## src/rtl/mlp_eval_sequencer_pkg.sv

```systemverilog
// Shared types and constants for the MLP evaluation sequencer and its timeout counter.
package mlp_eval_sequencer_pkg;

  localparam int CLS_W                  = 4;
  localparam int IDX_W                  = 10;
  localparam int NUM_TESTS_DEFAULT      = 750;
  localparam int TIMEOUT_CYCLES_DEFAULT = 65535;

  typedef enum logic [2:0] {
    IDLE,
    ISSUE,
    WAIT,
    CMP,
    DONE_S,
    ERR
  } seq_state_e;

  // Scoreboard counters stick at all-ones instead of wrapping.
  function automatic logic [IDX_W-1:0] sat_inc(input logic [IDX_W-1:0] v);
    return (&v) ? v : v + 1'b1;
  endfunction

endpackage

```

## src/rtl/mlp_eval_sequencer_timeout_counter.sv

```systemverilog
// Per-test watchdog: counts WAIT cycles and flags the terminal count at TIMEOUT_CYCLES-1.
module mlp_timeout_counter #(
  parameter int TIMEOUT_CYCLES = 65535
) (
  input  logic clk,
  input  logic rst,
  input  logic clear_i,
  input  logic enable_i,
  output logic tc_o
);

  localparam int CNT_W = (TIMEOUT_CYCLES > 1) ? $clog2(TIMEOUT_CYCLES) : 1;

  logic [CNT_W-1:0] cnt_q;

  assign tc_o = (cnt_q == CNT_W'(TIMEOUT_CYCLES - 1));

  // Counting stops at the terminal value so the flag stays asserted until cleared.
  always_ff @(posedge clk or negedge rst) begin
    if (!rst) begin
      cnt_q <= '0;
    end else if (clear_i) begin
      cnt_q <= '0;
    end else if (enable_i && !tc_o) begin
      cnt_q <= cnt_q + 1'b1;
    end
  end

endmodule

```

## src/rtl/mlp_eval_sequencer.sv

```systemverilog
// Drives the MLP core through every test index, scores results against the label ROM
// and reports completion or a hung core.
module mlp_eval_sequencer
  import mlp_eval_sequencer_pkg::*;
#(
  parameter int NUM_TESTS      = NUM_TESTS_DEFAULT,
  parameter int TIMEOUT_CYCLES = TIMEOUT_CYCLES_DEFAULT
) (
  input  logic             clk,
  input  logic             rst,
  input  logic             run,
  output logic             mlp_start,
  output logic [IDX_W-1:0] mlp_test_num,
  input  logic             mlp_done,
  input  logic [CLS_W-1:0] mlp_out,
  output logic [IDX_W-1:0] label_addr,
  input  logic [CLS_W-1:0] label_data,
  output logic [IDX_W-1:0] correct_cnt,
  output logic [IDX_W-1:0] tested_cnt,
  output logic             busy,
  output logic             finished,
  output logic             error
);

  localparam logic [IDX_W-1:0] LAST_IDX = IDX_W'(NUM_TESTS - 1);

  seq_state_e       state_q, state_d;
  logic [IDX_W-1:0] idx_q, idx_d;
  logic [IDX_W-1:0] correct_q, correct_d;
  logic [IDX_W-1:0] tested_q, tested_d;
  logic [CLS_W-1:0] result_q, result_d;
  logic             done_q;
  logic             done_rise;
  logic             tmo_clear, tmo_en, tmo_tc;

  assign done_rise = mlp_done & ~done_q;

  mlp_timeout_counter #(
    .TIMEOUT_CYCLES(TIMEOUT_CYCLES)
  ) u_timeout (
    .clk     (clk),
    .rst     (rst),
    .clear_i (tmo_clear),
    .enable_i(tmo_en),
    .tc_o    (tmo_tc)
  );

  always_ff @(posedge clk or negedge rst) begin
    if (!rst) begin
      state_q   <= IDLE;
      idx_q     <= '0;
      correct_q <= '0;
      tested_q  <= '0;
      result_q  <= '0;
      done_q    <= 1'b0;
    end else begin
      state_q   <= state_d;
      idx_q     <= idx_d;
      correct_q <= correct_d;
      tested_q  <= tested_d;
      result_q  <= result_d;
      done_q    <= mlp_done;
    end
  end

  // In WAIT a done edge beats a simultaneous timeout terminal count.
  always_comb begin
    state_d   = state_q;
    idx_d     = idx_q;
    correct_d = correct_q;
    tested_d  = tested_q;
    result_d  = result_q;
    tmo_clear = 1'b0;
    tmo_en    = 1'b0;
    case (state_q)
      IDLE, DONE_S, ERR: begin
        if (run) begin
          state_d   = ISSUE;
          idx_d     = '0;
          correct_d = '0;
          tested_d  = '0;
        end
      end
      ISSUE: begin
        tmo_clear = 1'b1;
        state_d   = WAIT;
      end
      WAIT: begin
        if (done_rise) begin
          result_d = mlp_out;
          state_d  = CMP;
        end else if (tmo_tc) begin
          state_d = ERR;
        end else begin
          tmo_en = 1'b1;
        end
      end
      CMP: begin
        if (result_q == label_data) correct_d = sat_inc(correct_q);
        tested_d = sat_inc(tested_q);
        if (idx_q == LAST_IDX) begin
          state_d = DONE_S;
        end else begin
          idx_d   = idx_q + 1'b1;
          state_d = ISSUE;
        end
      end
      default: state_d = IDLE;
    endcase
  end

  assign mlp_start    = (state_q == ISSUE);
  assign mlp_test_num = idx_q;
  assign label_addr   = idx_q;
  assign correct_cnt  = correct_q;
  assign tested_cnt   = tested_q;
  assign busy         = (state_q == ISSUE) || (state_q == WAIT) || (state_q == CMP);
  assign finished     = (state_q == DONE_S);
  assign error        = (state_q == ERR);

endmodule
```

## config.mk

```make
export PLATFORM = asap7
export DESIGN_NAME = mlp_eval_sequencer
export DESIGN_NICKNAME = d
export VERILOG_FILES = /design/src/rtl/mlp_eval_sequencer_pkg.sv /design/src/rtl/mlp_eval_sequencer_timeout_counter.sv /design/src/rtl/mlp_eval_sequencer.sv
export SDC_FILE = /design/constraint.sdc
export NUM_CORES = 1
export LEC_CHECK = 0
export BUFFER_PORTS_ARGS = -buffer_cell BUFx3_ASAP7_75t_R
export CAP_MARGIN = 20
export CORE_UTILIZATION = 52
export CORNER = TC
export DETAILED_ROUTE_END_ITERATION = 7
export PLACE_DENSITY = 0.78
export SLEW_MARGIN = 10
export SYNTH_ARGS = -nofsm -noshare
export SYNTH_HDL_FRONTEND = slang
export SYNTH_HIERARCHICAL = 1
export SYNTH_MINIMUM_KEEP_SIZE = 0
export SYNTH_SLANG_ARGS = --single-unit
```

## constraint.sdc

```tcl
# times in ps, capacitances in fF
create_clock -name clk -period 380 [get_ports clk]
set_input_delay 38 -clock clk [delete_from_list [all_inputs] [get_ports clk]]
set_output_delay 38 -clock clk [all_outputs]
set_load 5 [all_outputs]
```

# Word level (Yosys, flattened, before mapping)
# Cells that the tools add are included.
totals:
  input_bits: 12
  out_inout_bits: 44
  wordCells: 61
  ff_bits: 54
op_classes:
  n_eq_ne: 14
  n_reduce_logical: 15
  n_bitwise: 2
  n_addsub: 4
  mux: 19
ops:
  columns: ["op", "count"]
  rows:
  - ["10-bit one-hot mux with 2 select lines", 3]
  - ["10-bit two-way mux", 5]
  - ["16-bit two-way mux", 2]
  - ["10-bit by 1-bit adder with 10-bit output (second input constant)", 3]
  - ["10-bit AND reduction", 2]
  - ["16-bit by 1-bit adder with 16-bit output (second input constant)", 1]
  - ["16-bit equality test (second input constant)", 1]
  - ["3-bit two-way mux", 4]
  - ["3-bit one-hot mux with 4 select lines", 1]
  - ["10-bit equality test (second input constant)", 1]
  - ["2-bit inequality test (second input constant)", 5]
  - ["3-bit by 2-bit equality test with 1-bit output (second input constant)", 2]
  - ["3-bit equality test (second input constant)", 2]
  - ["3-bit AND reduction", 2]
  - ["4-bit equality test", 1]
  - ["1-bit two-way mux", 4]
  - ["2-bit AND reduction", 2]
  - ["4-bit AND reduction", 1]
  - ["2-bit nonzero test", 2]
  - ["3-bit by 1-bit equality test with 1-bit output (second input constant)", 1]
  - ["3-bit logical NOT", 1]
  - ["3-bit by 2-bit inequality test with 1-bit output (second input constant)", 1]
  - ["3-bit OR reduction", 1]
  - ["1-bit logical OR", 2]
  - ["4 further kinds", 4]

# Logic depth before layout (Yosys ltp)
# Gate-level depths: netlist of the first run.
depth:
  word_depth: 7
  depth_mapped: 13
  mapped_depth_nobuf: 10

# By module
# The synthesis of the first run kept the hierarchy.
modules_own_cells:
  columns: ["mod", "seq_area_each_um2", "cells_each", "n_inst", "area_each_um2"]
  rows:
  - ["mlp_eval_sequencer", 14.405, 255, 1, 34.263]
  - ["mlp_timeout_counter", 6.065, 78, 1, 12.203]

# Worst setup path before layout of the first run
# OpenSTA, ideal clock, no wires.
synth_path:
  path_type: "register to register"
  startpoint: "register u_timeout.cnt_q[4]"
  endpoint: "register u_timeout.cnt_q[9]"
  stages_incl_launch_ff: 13
  arrival_ps: 381.4
  setup_ps: 18.8
  n_path_buf: 2
  slack_ps: -20.2
  period_less_slack_ps: 400.2
  t_required_ps: 361.2
  cell_sequence: "DFFASRHQNx1 OR4x2 OR4x2 NOR2x1 INVx1 AND3x1 BUFx2 INVx1 OR3x1 BUFx2 OR3x1 XOR2x2 AND2x2"
synth_via:
  elab_chain_cells: 6
  elab_cells_between_ends: 10
  cone_classes: "add/sub (1); eq/ne (1); mux (5); reduce/logical (3)"
synth_rtl:
  columns: ["element", "line_no", "rtl"]
  rows:
  - ["start: declaration", "mlp_eval_sequencer_timeout_counter.sv:14", "logic [CNT_W-1:0] cnt_q;"]
  - ["start signal: assignment", "mlp_eval_sequencer_timeout_counter.sv:25", "cnt_q <= cnt_q + 1'b1;"]
  - ["16-bit equality test", "mlp_eval_sequencer_timeout_counter.sv:16", "assign tc_o = (cnt_q == CNT_W'(TIMEOUT_CYCLES - 1));"]
  - ["via tmo_tc", "mlp_eval_sequencer.sv:34", "logic tmo_clear, tmo_en, tmo_tc;"]
  - ["1-bit two-way mux", "mlp_eval_sequencer.sv:92", "end else if (tmo_tc) begin"]
  - ["1-bit two-way mux", "mlp_eval_sequencer.sv:89", "if (done_rise) begin"]
  - ["1-bit two-way mux", "mlp_eval_sequencer.sv:75", "case (state_q)"]
  - ["via tmo_en", "mlp_eval_sequencer.sv:34", null]
  - ["1-bit logical AND", "mlp_eval_sequencer_timeout_counter.sv:24", "end else if (enable_i && !tc_o) begin"]
  - ["2-bit nonzero test (no source line)", null, null]
# The timed path passes the listed nets, and every way through them passes these cells. The select of a mux whose other input is x is not followed.
# A chain may end at the register's enable or synchronous reset.

# Worst setup path after layout of the first run
layout_path:
  startpoint: "register u_timeout.cnt_q[8]"
  endpoint: "register u_timeout.cnt_q[9]"
layout_via:
  elab_chain_cells: 6
  elab_cells_between_ends: 10
  cone_classes: "add/sub (1); eq/ne (1); mux (5); reduce/logical (3)"
layout_rtl:
  columns: ["element", "line_no"]
  rows:
  - ["16-bit equality test *", "mlp_eval_sequencer_timeout_counter.sv:16"]
  - ["via tmo_tc", "mlp_eval_sequencer.sv:34"]
  - ["1-bit two-way mux", "mlp_eval_sequencer.sv:92"]
  - ["1-bit two-way mux", "mlp_eval_sequencer.sv:89"]
  - ["1-bit two-way mux", "mlp_eval_sequencer.sv:75"]
  - ["1-bit logical AND *", "mlp_eval_sequencer_timeout_counter.sv:24"]
  - ["2-bit nonzero test (no source line) *", null]
# The timed path passes the listed nets; every way through them passes the cells marked *. The select of a mux whose other input is x is not followed.

==> out/qor.yml, run 1 <==
outcome: "finished with violations"
violations: "hold timing"
dp_slack_ps: 12.33
portBuffers: 55
diodes: 0
worstRegToRegCells: 10
p_seq_frac: 0.324
syn_to_final_growth_pct: 20.62
dr.pass1.iters: 4
p_switching_uw: 231.8
use_m4: 0.01503
htree_levels: 2
crit_path_end_kind: "flop"
holdCritPathClass: "in -> async"
drv_cap: 0
tightest_slew_ps: 173.9
nets: 455
clk_pin_slew_ps: 46
clock_path_buffers: 2
max_freq_mhz: 2771
skew_ps: 6.686
cts_root_buf: "BUFx2"
start_util: 0.5387
slew_viol_final: 0
rsz0062_at_grt: "false"
intPower_uw: 279.5
cts_made_buffers: 5
grt-ovfl-total: 0
die_h_um: 11.45
avgSynthCellArea_um2: 0.1395
ant_nets: 0
finalHoldViolations: 3
wl_m4_um: 59
p_leak_uw: 0.04392
detail_route.vias_per_cell: 6.629
place.gp.congestion: 0.5125
core_um2: 86.26
ys_ff_latch: 54
avgRoutedWirePerCell_um: 1.650
grt_pass1_vias: 3191
arrival_ps: 408
min_period_ps: 360.9
reg2reg_slack_ps: 19
synth-async-reset-ratio: 1.000
layout-drive-gt1-share: 0.3266
fillerInstances: 482
crit_type: "reg -> reg"
m3_usage: 0.1589
wl_um: 845
drcViolationCount: 0
slew_headroom: 0.4567
clock_latency_ps: 59
finalSetupViolations: 0
synth_area_um2: 46.47
vdd_ir_drop_max_mv: 3.116
grtUsagem2: 0.1811
wl_m3_um: 444
grt_max_degree: 55
wl_m2_um: 307
worst_hold_slack_ps: -5.641
vias: 3394
grt_pass1_wl_um: 1405
pwr-share-comb: 0.524
cp.required_ps: 427
dieArea_um2: 131.1
critPathLaunchType: "flop"
clkSinkCount: 54
pwr-share-clk: 0.152
fin_crit_sh: 0.9497
sw_frac_of_total: 0.4533
setup_tns_ps: 0
fp.dieW_um: 11.45
yosysWarnings: 33
worst_slack_ps: 19.13
yosysSeqAreaShare: 0.4405
drtIter0Drc: 88
boundaryPins: 56
syn_inst: 333
p_per_area_nw_per_um2: 9125
cts_tree: "built"
synth_flop_cell: "DFFASRHQNx1"
path_max_fanout: 10
busiest_layer: "M2"
num_rows: 34
hpwlAfterDp_um: 631.2
grt.total_usage: 0.07810
yosysUniqueCellTypes: 36
-- metrics by stage --
| stage | instance area (um^2) | utilization | cells | power [uW] |
|---|---|---|---|---|
| 2_1_floorplan | 48.84 | - | 385 | 390.2 |
| 5_1_grt | 56.05 | 0.6498 | 512 | 529.5 |
| 3_3_place_gp | 54.84 | 0.6357 | 497 | 434.0 |
| 6_report | 56.05 | 0.6498 | 512 | 511.4 |
| 3_5_place_dp | 54.84 | 0.6357 | 497 | 436.6 |
| 4_1_cts | 56.03 | 0.6496 | 512 | 512.6 |
-- layout by cell type (no fill, tap or decap), types with 12 or more instances in the layout --
| cell | count |
|---|---|
| OR3x1 | 21 |
| BUFx2 | 12 |
| NAND2x1 | 19 |
| AO21x1 | 24 |
| AND3x1 | 22 |
| OAI21x1 | 15 |
| DFFASRHQNx1 | 54 |
| INVx1 | 42 |
| OR4x1 | 13 |
| TIEHIx1 | 54 |
| BUFx3 | 70 |
-- cell usage after synthesis, types with 5 or more instances --
cell	number	area [um^2]
AND2x2	9	0.7873
OA211x2	11	1.283
AO21x1	24	2.100
OAI21x1	15	1.750
NAND2x1	19	1.662
XOR2x2	8	1.283
AND3x1	22	1.925
NOR2x1	11	0.9623
OR4x1	13	1.327
INVx1	43	1.881
OA21x2	5	0.5103
XNOR2x2	8	1.283
DFFASRHQNx1	54	20.47
BUFx2	21	1.531
OR3x1	22	1.925
OR2x2	8	0.6998
-- metal layers --
metal	vias up	share of wire
M1	1299	-
M2	1864	0.36
M3	191	0.53
M4	40	0.070
M5	0	0.040
M6	0	0
M7	-	0
-- cells by family after synthesis --
family	count (synthesis)	share of synthesized area
and+or+nand+nor	119	0.2397
DFF	54	0.4405
AOI/OAI and AO/OA	73	0.1785
xor gates and xnor gates	16	0.05522
buffers and inverters	69	0.08409
other	2	0.001883
-- repair_timing --
item | CTS | global route
endpoints found under the hold margin | 6 | 0
gates resized for setup | 0 | 1
hold buffers | 7 | 0
endpoints found under the setup margin | 0 | 3
setup buffers | 0 | 0
-- cell type report --
type | count | area (um^2) | share of cell area
multi-input cells | 208 | 22.02 | 0.3928
flip-flops and latches | 54 | 20.47 | 0.3652
well taps | 68 | 1.983 | 0.03538
inverters | 43 | 1.895 | 0.03382
clock inverters | 2 | 0.1458 | 0.002601
repair buffers | 77 | 6.634 | 0.1184
tie cells | 54 | 2.362 | 0.04214
clock buffers | 6 | 0.5395 | 0.009625
-- state kept, by name, indices dropped and copies added, names as in the netlist --
signal           flops
correct_cnt         10
done_q               1
label_addr          10
result_q             4
state_q              3
tested_cnt          10
u_timeout/cnt_q     16
-- critical path: stages, from the launching register on --
cell and delay, ps:
DFFASRHQNx1 75, OR2x2 31, OR4x2 26, NOR2x1 14
INVx1 9, AND3x1 29, INVx2 15, OR3x2 53
OR3x1 41, XOR2x2 36, AND2x2 19
-- final timing paths --
check / start / end
max: u_timeout/cnt_q[8] / u_timeout/cnt_q[9]
min: rst / label_addr[7]
max reg2reg: u_timeout/cnt_q[8] / u_timeout/cnt_q[9]
min reg2reg: tested_cnt[9] / tested_cnt[9]
max in group asynchronous: rst / u_timeout/cnt_q[1]
min in group clk: mlp_out[2] / result_q[2]
-- power groups by stage --
stage | combinational (uW) | sequential [uW] | clock, uW
detailed placement | 266 | 170 | 0
floorplan | 227 | 163 | 0
global placement | 264 | 170 | 0
global route | 279 | 168 | 82.2
finish | 268 | 166 | 77.5
CTS | 268 | 166 | 78.8
Note: power is estimated with default switching activity, not from simulation.
==> inputs of run 2 (changes only) <==
--- a/config.mk
+++ b/config.mk
@@ -6,11 +6,13 @@
 export NUM_CORES = 1
 export LEC_CHECK = 0
 export BUFFER_PORTS_ARGS = -buffer_cell BUFx3_ASAP7_75t_R
-export CAP_MARGIN = 20
-export CORE_UTILIZATION = 52
+export CAP_MARGIN = 15
+export CELL_PAD_IN_SITES_DETAIL_PLACEMENT = 1
+export CELL_PAD_IN_SITES_GLOBAL_PLACEMENT = 1
+export CORE_UTILIZATION = 41
 export CORNER = TC
 export DETAILED_ROUTE_END_ITERATION = 7
-export PLACE_DENSITY = 0.78
+export PLACE_DENSITY = 0.77
 export SLEW_MARGIN = 10
 export SYNTH_ARGS = -nofsm -noshare
 export SYNTH_HDL_FRONTEND = slang
==> run 2 against run 1 <==
Against the previous run: clock-buffer cell count unchanged; the flow still finishes with violations (hold timing); critical endpoint is now u_timeout/cnt_q[15]; power decreased by 1.6%; final area increased by 0.10%; hold slack better by 2.2 ps; non-clock buffer count down 1; sequential power hardly changed; global-route usage is 0.71 points lower; clock skew rose by 0.16 ps; sequential cell count did not move; combinational power hardly changed; clock power down 11%; die area grew 22%.
==> out/qor.yml, run 2 (synthesis results as in run 1) <==
outcome: "finished with violations"
violations: "hold timing"
critPathLaunchType: "flop"
grt-ovfl-total: 0
layout_commonest_cell: "BUFx3"
wl_um: 930
grt_pass1_wl_um: 1522
holdCritPathClass: "in -> async"
nets: 454
final_cell_mix: "BUFx3, DFFASRHQNx1, TIEHIx1"
cts_made_buffers: 5
num_rows: 39
drtIter0Drc: 51
regArea_um2: 20.47
p_per_area_nw_per_um2: 8968
arrival_ps: 407
grt.total_usage: 0.07100
setup_tns_ps: 0
clock_latency_ps: 59
syn_to_final_growth_pct: 20.74
fin_crit_sh: 0.9543
detail_route.vias_per_cell: 6.479
crit_path_end_kind: "flop"
worst_hold_slack_ps: -3.432
clk_pin_slew_ps: 48
skew_ps: 6.845
finalHoldViolations: 2
path_max_fanout: 5
avgRoutedWirePerCell_um: 1.788
crit_type: "reg -> reg"
p_leak_uw: 0.04363
wl_m3_um: 485
place.gp.congestion: 0.5253
portBuffers: 55
worstRegToRegCells: 10
vias: 3369
clkSinkCount: 54
layout-drive-gt1-share: 0.3235
core_um2: 111.5
clock_path_buffers: 2
start_util: 0.4169
htree_levels: 2
wl_m4_um: 47
dr.pass1.iters: 4
cts_root_buf: "BUFx2"
total_power_uw: 503.2
fillerInstances: 785
finalSetupViolations: 0
rsz0062_at_grt: "false"
max_freq_mhz: 2758
cp.required_ps: 425
drcViolationCount: 0
boundaryPins: 56
slew_viol_final: 0
hpwlAfterDp_um: 713.9
fp.dieW_um: 12.65
multi_input_comb_area_um2: 22.02
path_cells: "OR2x2 -> OR4x2 -> NOR2x1 -> INVx1 -> AND3x1 -> INVx2 -> OR4x1 -> OR5x1 -> XOR2x2 -> AND2x4"
diodes: 0
slew_headroom: 0.4669
critical-path-max-stage-delay_ps: 75
ant_nets: 0
die_h_um: 12.65
drv_cap: 0
cts_tree: "built"
slowest_stage: "DFFASRHQNx1"
vdd_ir_drop_max_mv: 4.458
wl_m2_um: 374
tightest_slew_ps: 170.6
grt_max_degree: 55
dieArea_um2: 159.9
grt_pass1_vias: 3320
regMostFlops: "u_timeout/cnt_q"
largest_reg_flops: 16
min_period_ps: 362.6
[run 2: timing repair]
| action | 4_1_cts | 5_1_grt |
|---|---|---|
| hold endpoints to repair | 5 | 0 |
| endpoints found under the setup margin | 0 | 3 |
| resized for setup | 0 | 1 |
| setup buffers | 0 | 0 |
| hold buffers | 6 | 0 |
[run 2: worst paths after layout]
kind | slack (ps) | to | start
worst min register to register | 59 | tested_cnt[9] | tested_cnt[9]
max in group asynchronous | 341 | state_q[2] | rst
worst min-delay path | -3 | label_addr[3] | rst
min in group clk | 5 | correct_cnt[9] | run
worst max-delay path | 17 | u_timeout/cnt_q[15] | u_timeout/cnt_q[8]
worst max register to register | 17 | u_timeout/cnt_q[15] | u_timeout/cnt_q[8]
[run 2: area by class of cell]
| class | instances | area share |
|---|---|---|
| multi-input combinational | 208 | 0.3924 |
| sequential | 54 | 0.3649 |
| timing repair buffer | 76 | 0.1169 |
| tie | 54 | 0.04210 |
| tap | 78 | 0.04054 |
| inverter | 43 | 0.03378 |
| clock buffer | 6 | 0.007796 |
| clock inverter | 1 | 0.001559 |
[run 2: metal layers]
layer / vias up / GRT usage / share of wire
M7: - / 0 / 0
M6: 0 / 0 / 0
M5: 0 / 0.01402 / 0.025
M4: 38 / 0.01677 / 0.051
M3: 131 / 0.1540 / 0.52
M2: 1904 / 0.1593 / 0.40
M1: 1296 / - / -
[run 2: per-stage QoR]
| stage | instances | utilization | area [um^2] | setup WS, ps |
|---|---|---|---|---|
| final | 520 | 0.5034 | 56.10 | 17.36 |
| after global routing | 520 | 0.5034 | 56.10 | 6.944 |
| after CTS | 520 | 0.5033 | 56.09 | 3.585 |
| after detailed placement | 507 | 0.4946 | 55.13 | 9.785 |
| after global placement | 507 | 0.4946 | 55.13 | 16.41 |
| after floorplan | 385 | - | 48.84 | 2.930 |
[run 2: worst max-delay path, delay by kind of cell, from the launching register on]
| family | cells | cell delay, ps |
|---|---|---|
| and+or+nand+nor | 7 | 211 |
| DFF | 1 | 75 |
| xor gates and xnor gates | 1 | 36 |
| buffers and inverters | 2 | 24 |
[run 2: report_power, final]
part	total (uW)	internal, uW	switching (uW)
Clock	68.8	17.5	51.3
Combinational	268	115	153
Sequential	166	140	26.1
==> inputs of run 3 (changes only) <==
--- a/config.mk
+++ b/config.mk
@@ -13,6 +13,7 @@
 export CORNER = TC
 export DETAILED_ROUTE_END_ITERATION = 7
 export PLACE_DENSITY = 0.77
+export RECOVER_POWER = 25
 export SLEW_MARGIN = 10
 export SYNTH_ARGS = -nofsm -noshare
 export SYNTH_HDL_FRONTEND = slang
==> run 3 against run 2 <==
Against the previous run: combinational power hardly changed; sequential cell count stayed put; the flow now finishes without violations; non-clock buffer count stayed put; power hardly changed; sequential share of layout area hardly changed; cell count stayed put; maximum frequency stayed put; core utilization hardly changed; clock-buffer cell count stayed put; die area stayed put; clock skew stayed put; via count stayed put.
==> out/qor.yml, run 3 (synthesis results as in run 1) <==
outcome: "complete, no violations"
syn_to_final_growth_pct: 20.71
setup_tns_ps: 0
wl_m2_um: 374
reg2reg_slack_ps: 17
p_per_area_nw_per_um2: 8970
drv_cap: 0
vias: 3369
arrival_ps: 407
min_period_ps: 362.6
nets: 454
cts_setup_buffers: 0
worst_slack_ps: 17.36
crit_type: "reg -> reg"
boundaryPins: 56
wl_um: 930
worstRegToRegCells: 10
htree_levels: 2
path_max_fanout: 5
start_util: 0.4169
skew_ps: 6.845
dr.pass1.iters: 4
grt_max_degree: 55
fp.dieW_um: 12.65
holdCritPathClass: "in -> reg"
cts_root_buf: "BUFx2"
core_um2: 111.5
vdd_ir_drop_max_mv: 4.457
wl_m3_um: 485
ant_nets: 0
place.gp.congestion: 0.5253
dp_slack_ps: 9.785
num_rows: 39
cp.required_ps: 425
drtIter0Drc: 51
layout_commonest_cell: "BUFx3"
final_cell_mix: "BUFx3, DFFASRHQNx1, TIEHIx1"
grt-ovfl-total: 0
cts_made_buffers: 5
holdPathStages: 4
largest_reg_flops: 16
timing.rr.start: "u_timeout/cnt_q[8]"
total_power_uw: 503.1
clock_path_buffers: 2
die_h_um: 12.65
clk_pin_slew_ps: 48
grt_pass1_vias: 3320
portBuffers: 55
slew_viol_final: 0
avgRoutedWirePerCell_um: 1.788
reg2reg_to: "u_timeout/cnt_q[15]"
tightest_slew_ps: 243.6
multi_input_comb_area_um2: 22.02
min_from: "run"
hpwlAfterDp_um: 713.9
rsz0062_at_grt: "false"
min_to: "correct_cnt[9]"
regArea_um2: 20.47
diodes: 0
drcViolationCount: 0
grt_pass1_wl_um: 1522
crit_path_end_kind: "flop"
clock_latency_ps: 59
max_freq_mhz: 2758
dieArea_um2: 159.9
detail_route.vias_per_cell: 6.479
p_leak_uw: 0.04359
slew_headroom: 0.2389
critPathLaunchType: "flop"
fin_crit_sh: 0.9543
finalHoldViolations: 0
fillerInstances: 786
wl_m4_um: 47
regMostFlops: "u_timeout/cnt_q"
clkSinkCount: 54
layout-drive-gt1-share: 0.3235
finalSetupViolations: 0
fin_util: 0.5033
cts_tree: "built"
grt.total_usage: 0.07100
-- run 3: cell count changes in the layout (fill, tap and decap cells not counted) --
cell | previous run | this run
BUFx3 | 70 | 69
BUFx2 | 12 | 13
-- run 3: how the worst max path moves through the flow --
stage                                   from  cells after the start                  end  slack [ps]
after floorplan           u_timeout/cnt_q[4]                     12   u_timeout/cnt_q[9]           3
after global placement    u_timeout/cnt_q[6]                     10   u_timeout/cnt_q[9]          16
after detailed placement  u_timeout/cnt_q[6]                     10  u_timeout/cnt_q[13]          10
after CTS                 u_timeout/cnt_q[6]                     10  u_timeout/cnt_q[13]           4
after global routing      u_timeout/cnt_q[8]                     10  u_timeout/cnt_q[15]           7
final                     u_timeout/cnt_q[8]                     10  u_timeout/cnt_q[15]          17
-- run 3: area by class of cell --
type / instances / share of cell area
Clock inverter: 1 / 0.001560
Sequential cell: 54 / 0.3650
Tie cell: 54 / 0.04211
Inverter: 43 / 0.03379
Tap cell: 78 / 0.04055
Timing Repair Buffer: 76 / 0.1167
Clock buffer: 6 / 0.007798
Multi-Input combinational cell: 208 / 0.3925
-- run 3: critical path, stage by stage, from the launching register on --
cell and delay (ps):
DFFASRHQNx1 75, OR2x2 31, OR4x2 26, NOR2x1 14
INVx1 9, AND3x1 30, INVx2 15, OR4x1 43
OR5x1 51, XOR2x2 36, AND2x4 18
-- run 3: routing by layer --
metal | part of all wire | GRT usage | vias to the layer above
M5 | 0.025 | 0.01402 | 0
M3 | 0.52 | 0.1540 | 131
M1 | - | - | 1296
M4 | 0.051 | 0.01677 | 38
M2 | 0.40 | 0.1593 | 1904
M7 | 0 | 0 | -
M6 | 0 | 0 | 0
-- run 3: per-stage QoR --
stage                     instances  instance area (um^2)  hold slack, ps
final                           520                 56.09           4.930
after global routing            520                 56.09           3.385
after CTS                       520                 56.09           2.338
after detailed placement        507                 55.13           44.88
after global placement          507                 55.13           44.61
after floorplan                 385                 48.84           16.84
-- run 3: report_power, final --
part	internal [uW]	total [uW]	switching (uW)
sequential	140	166	26.1
combinational	115	268	153
clock	17.5	68.8	51.3
-- run 3: what timing repair did --
action	in CTS	in global routing
endpoints found under the setup margin	0	3
gates resized for setup	0	1
hold buffers	6	0
endpoints found under the hold margin	5	0
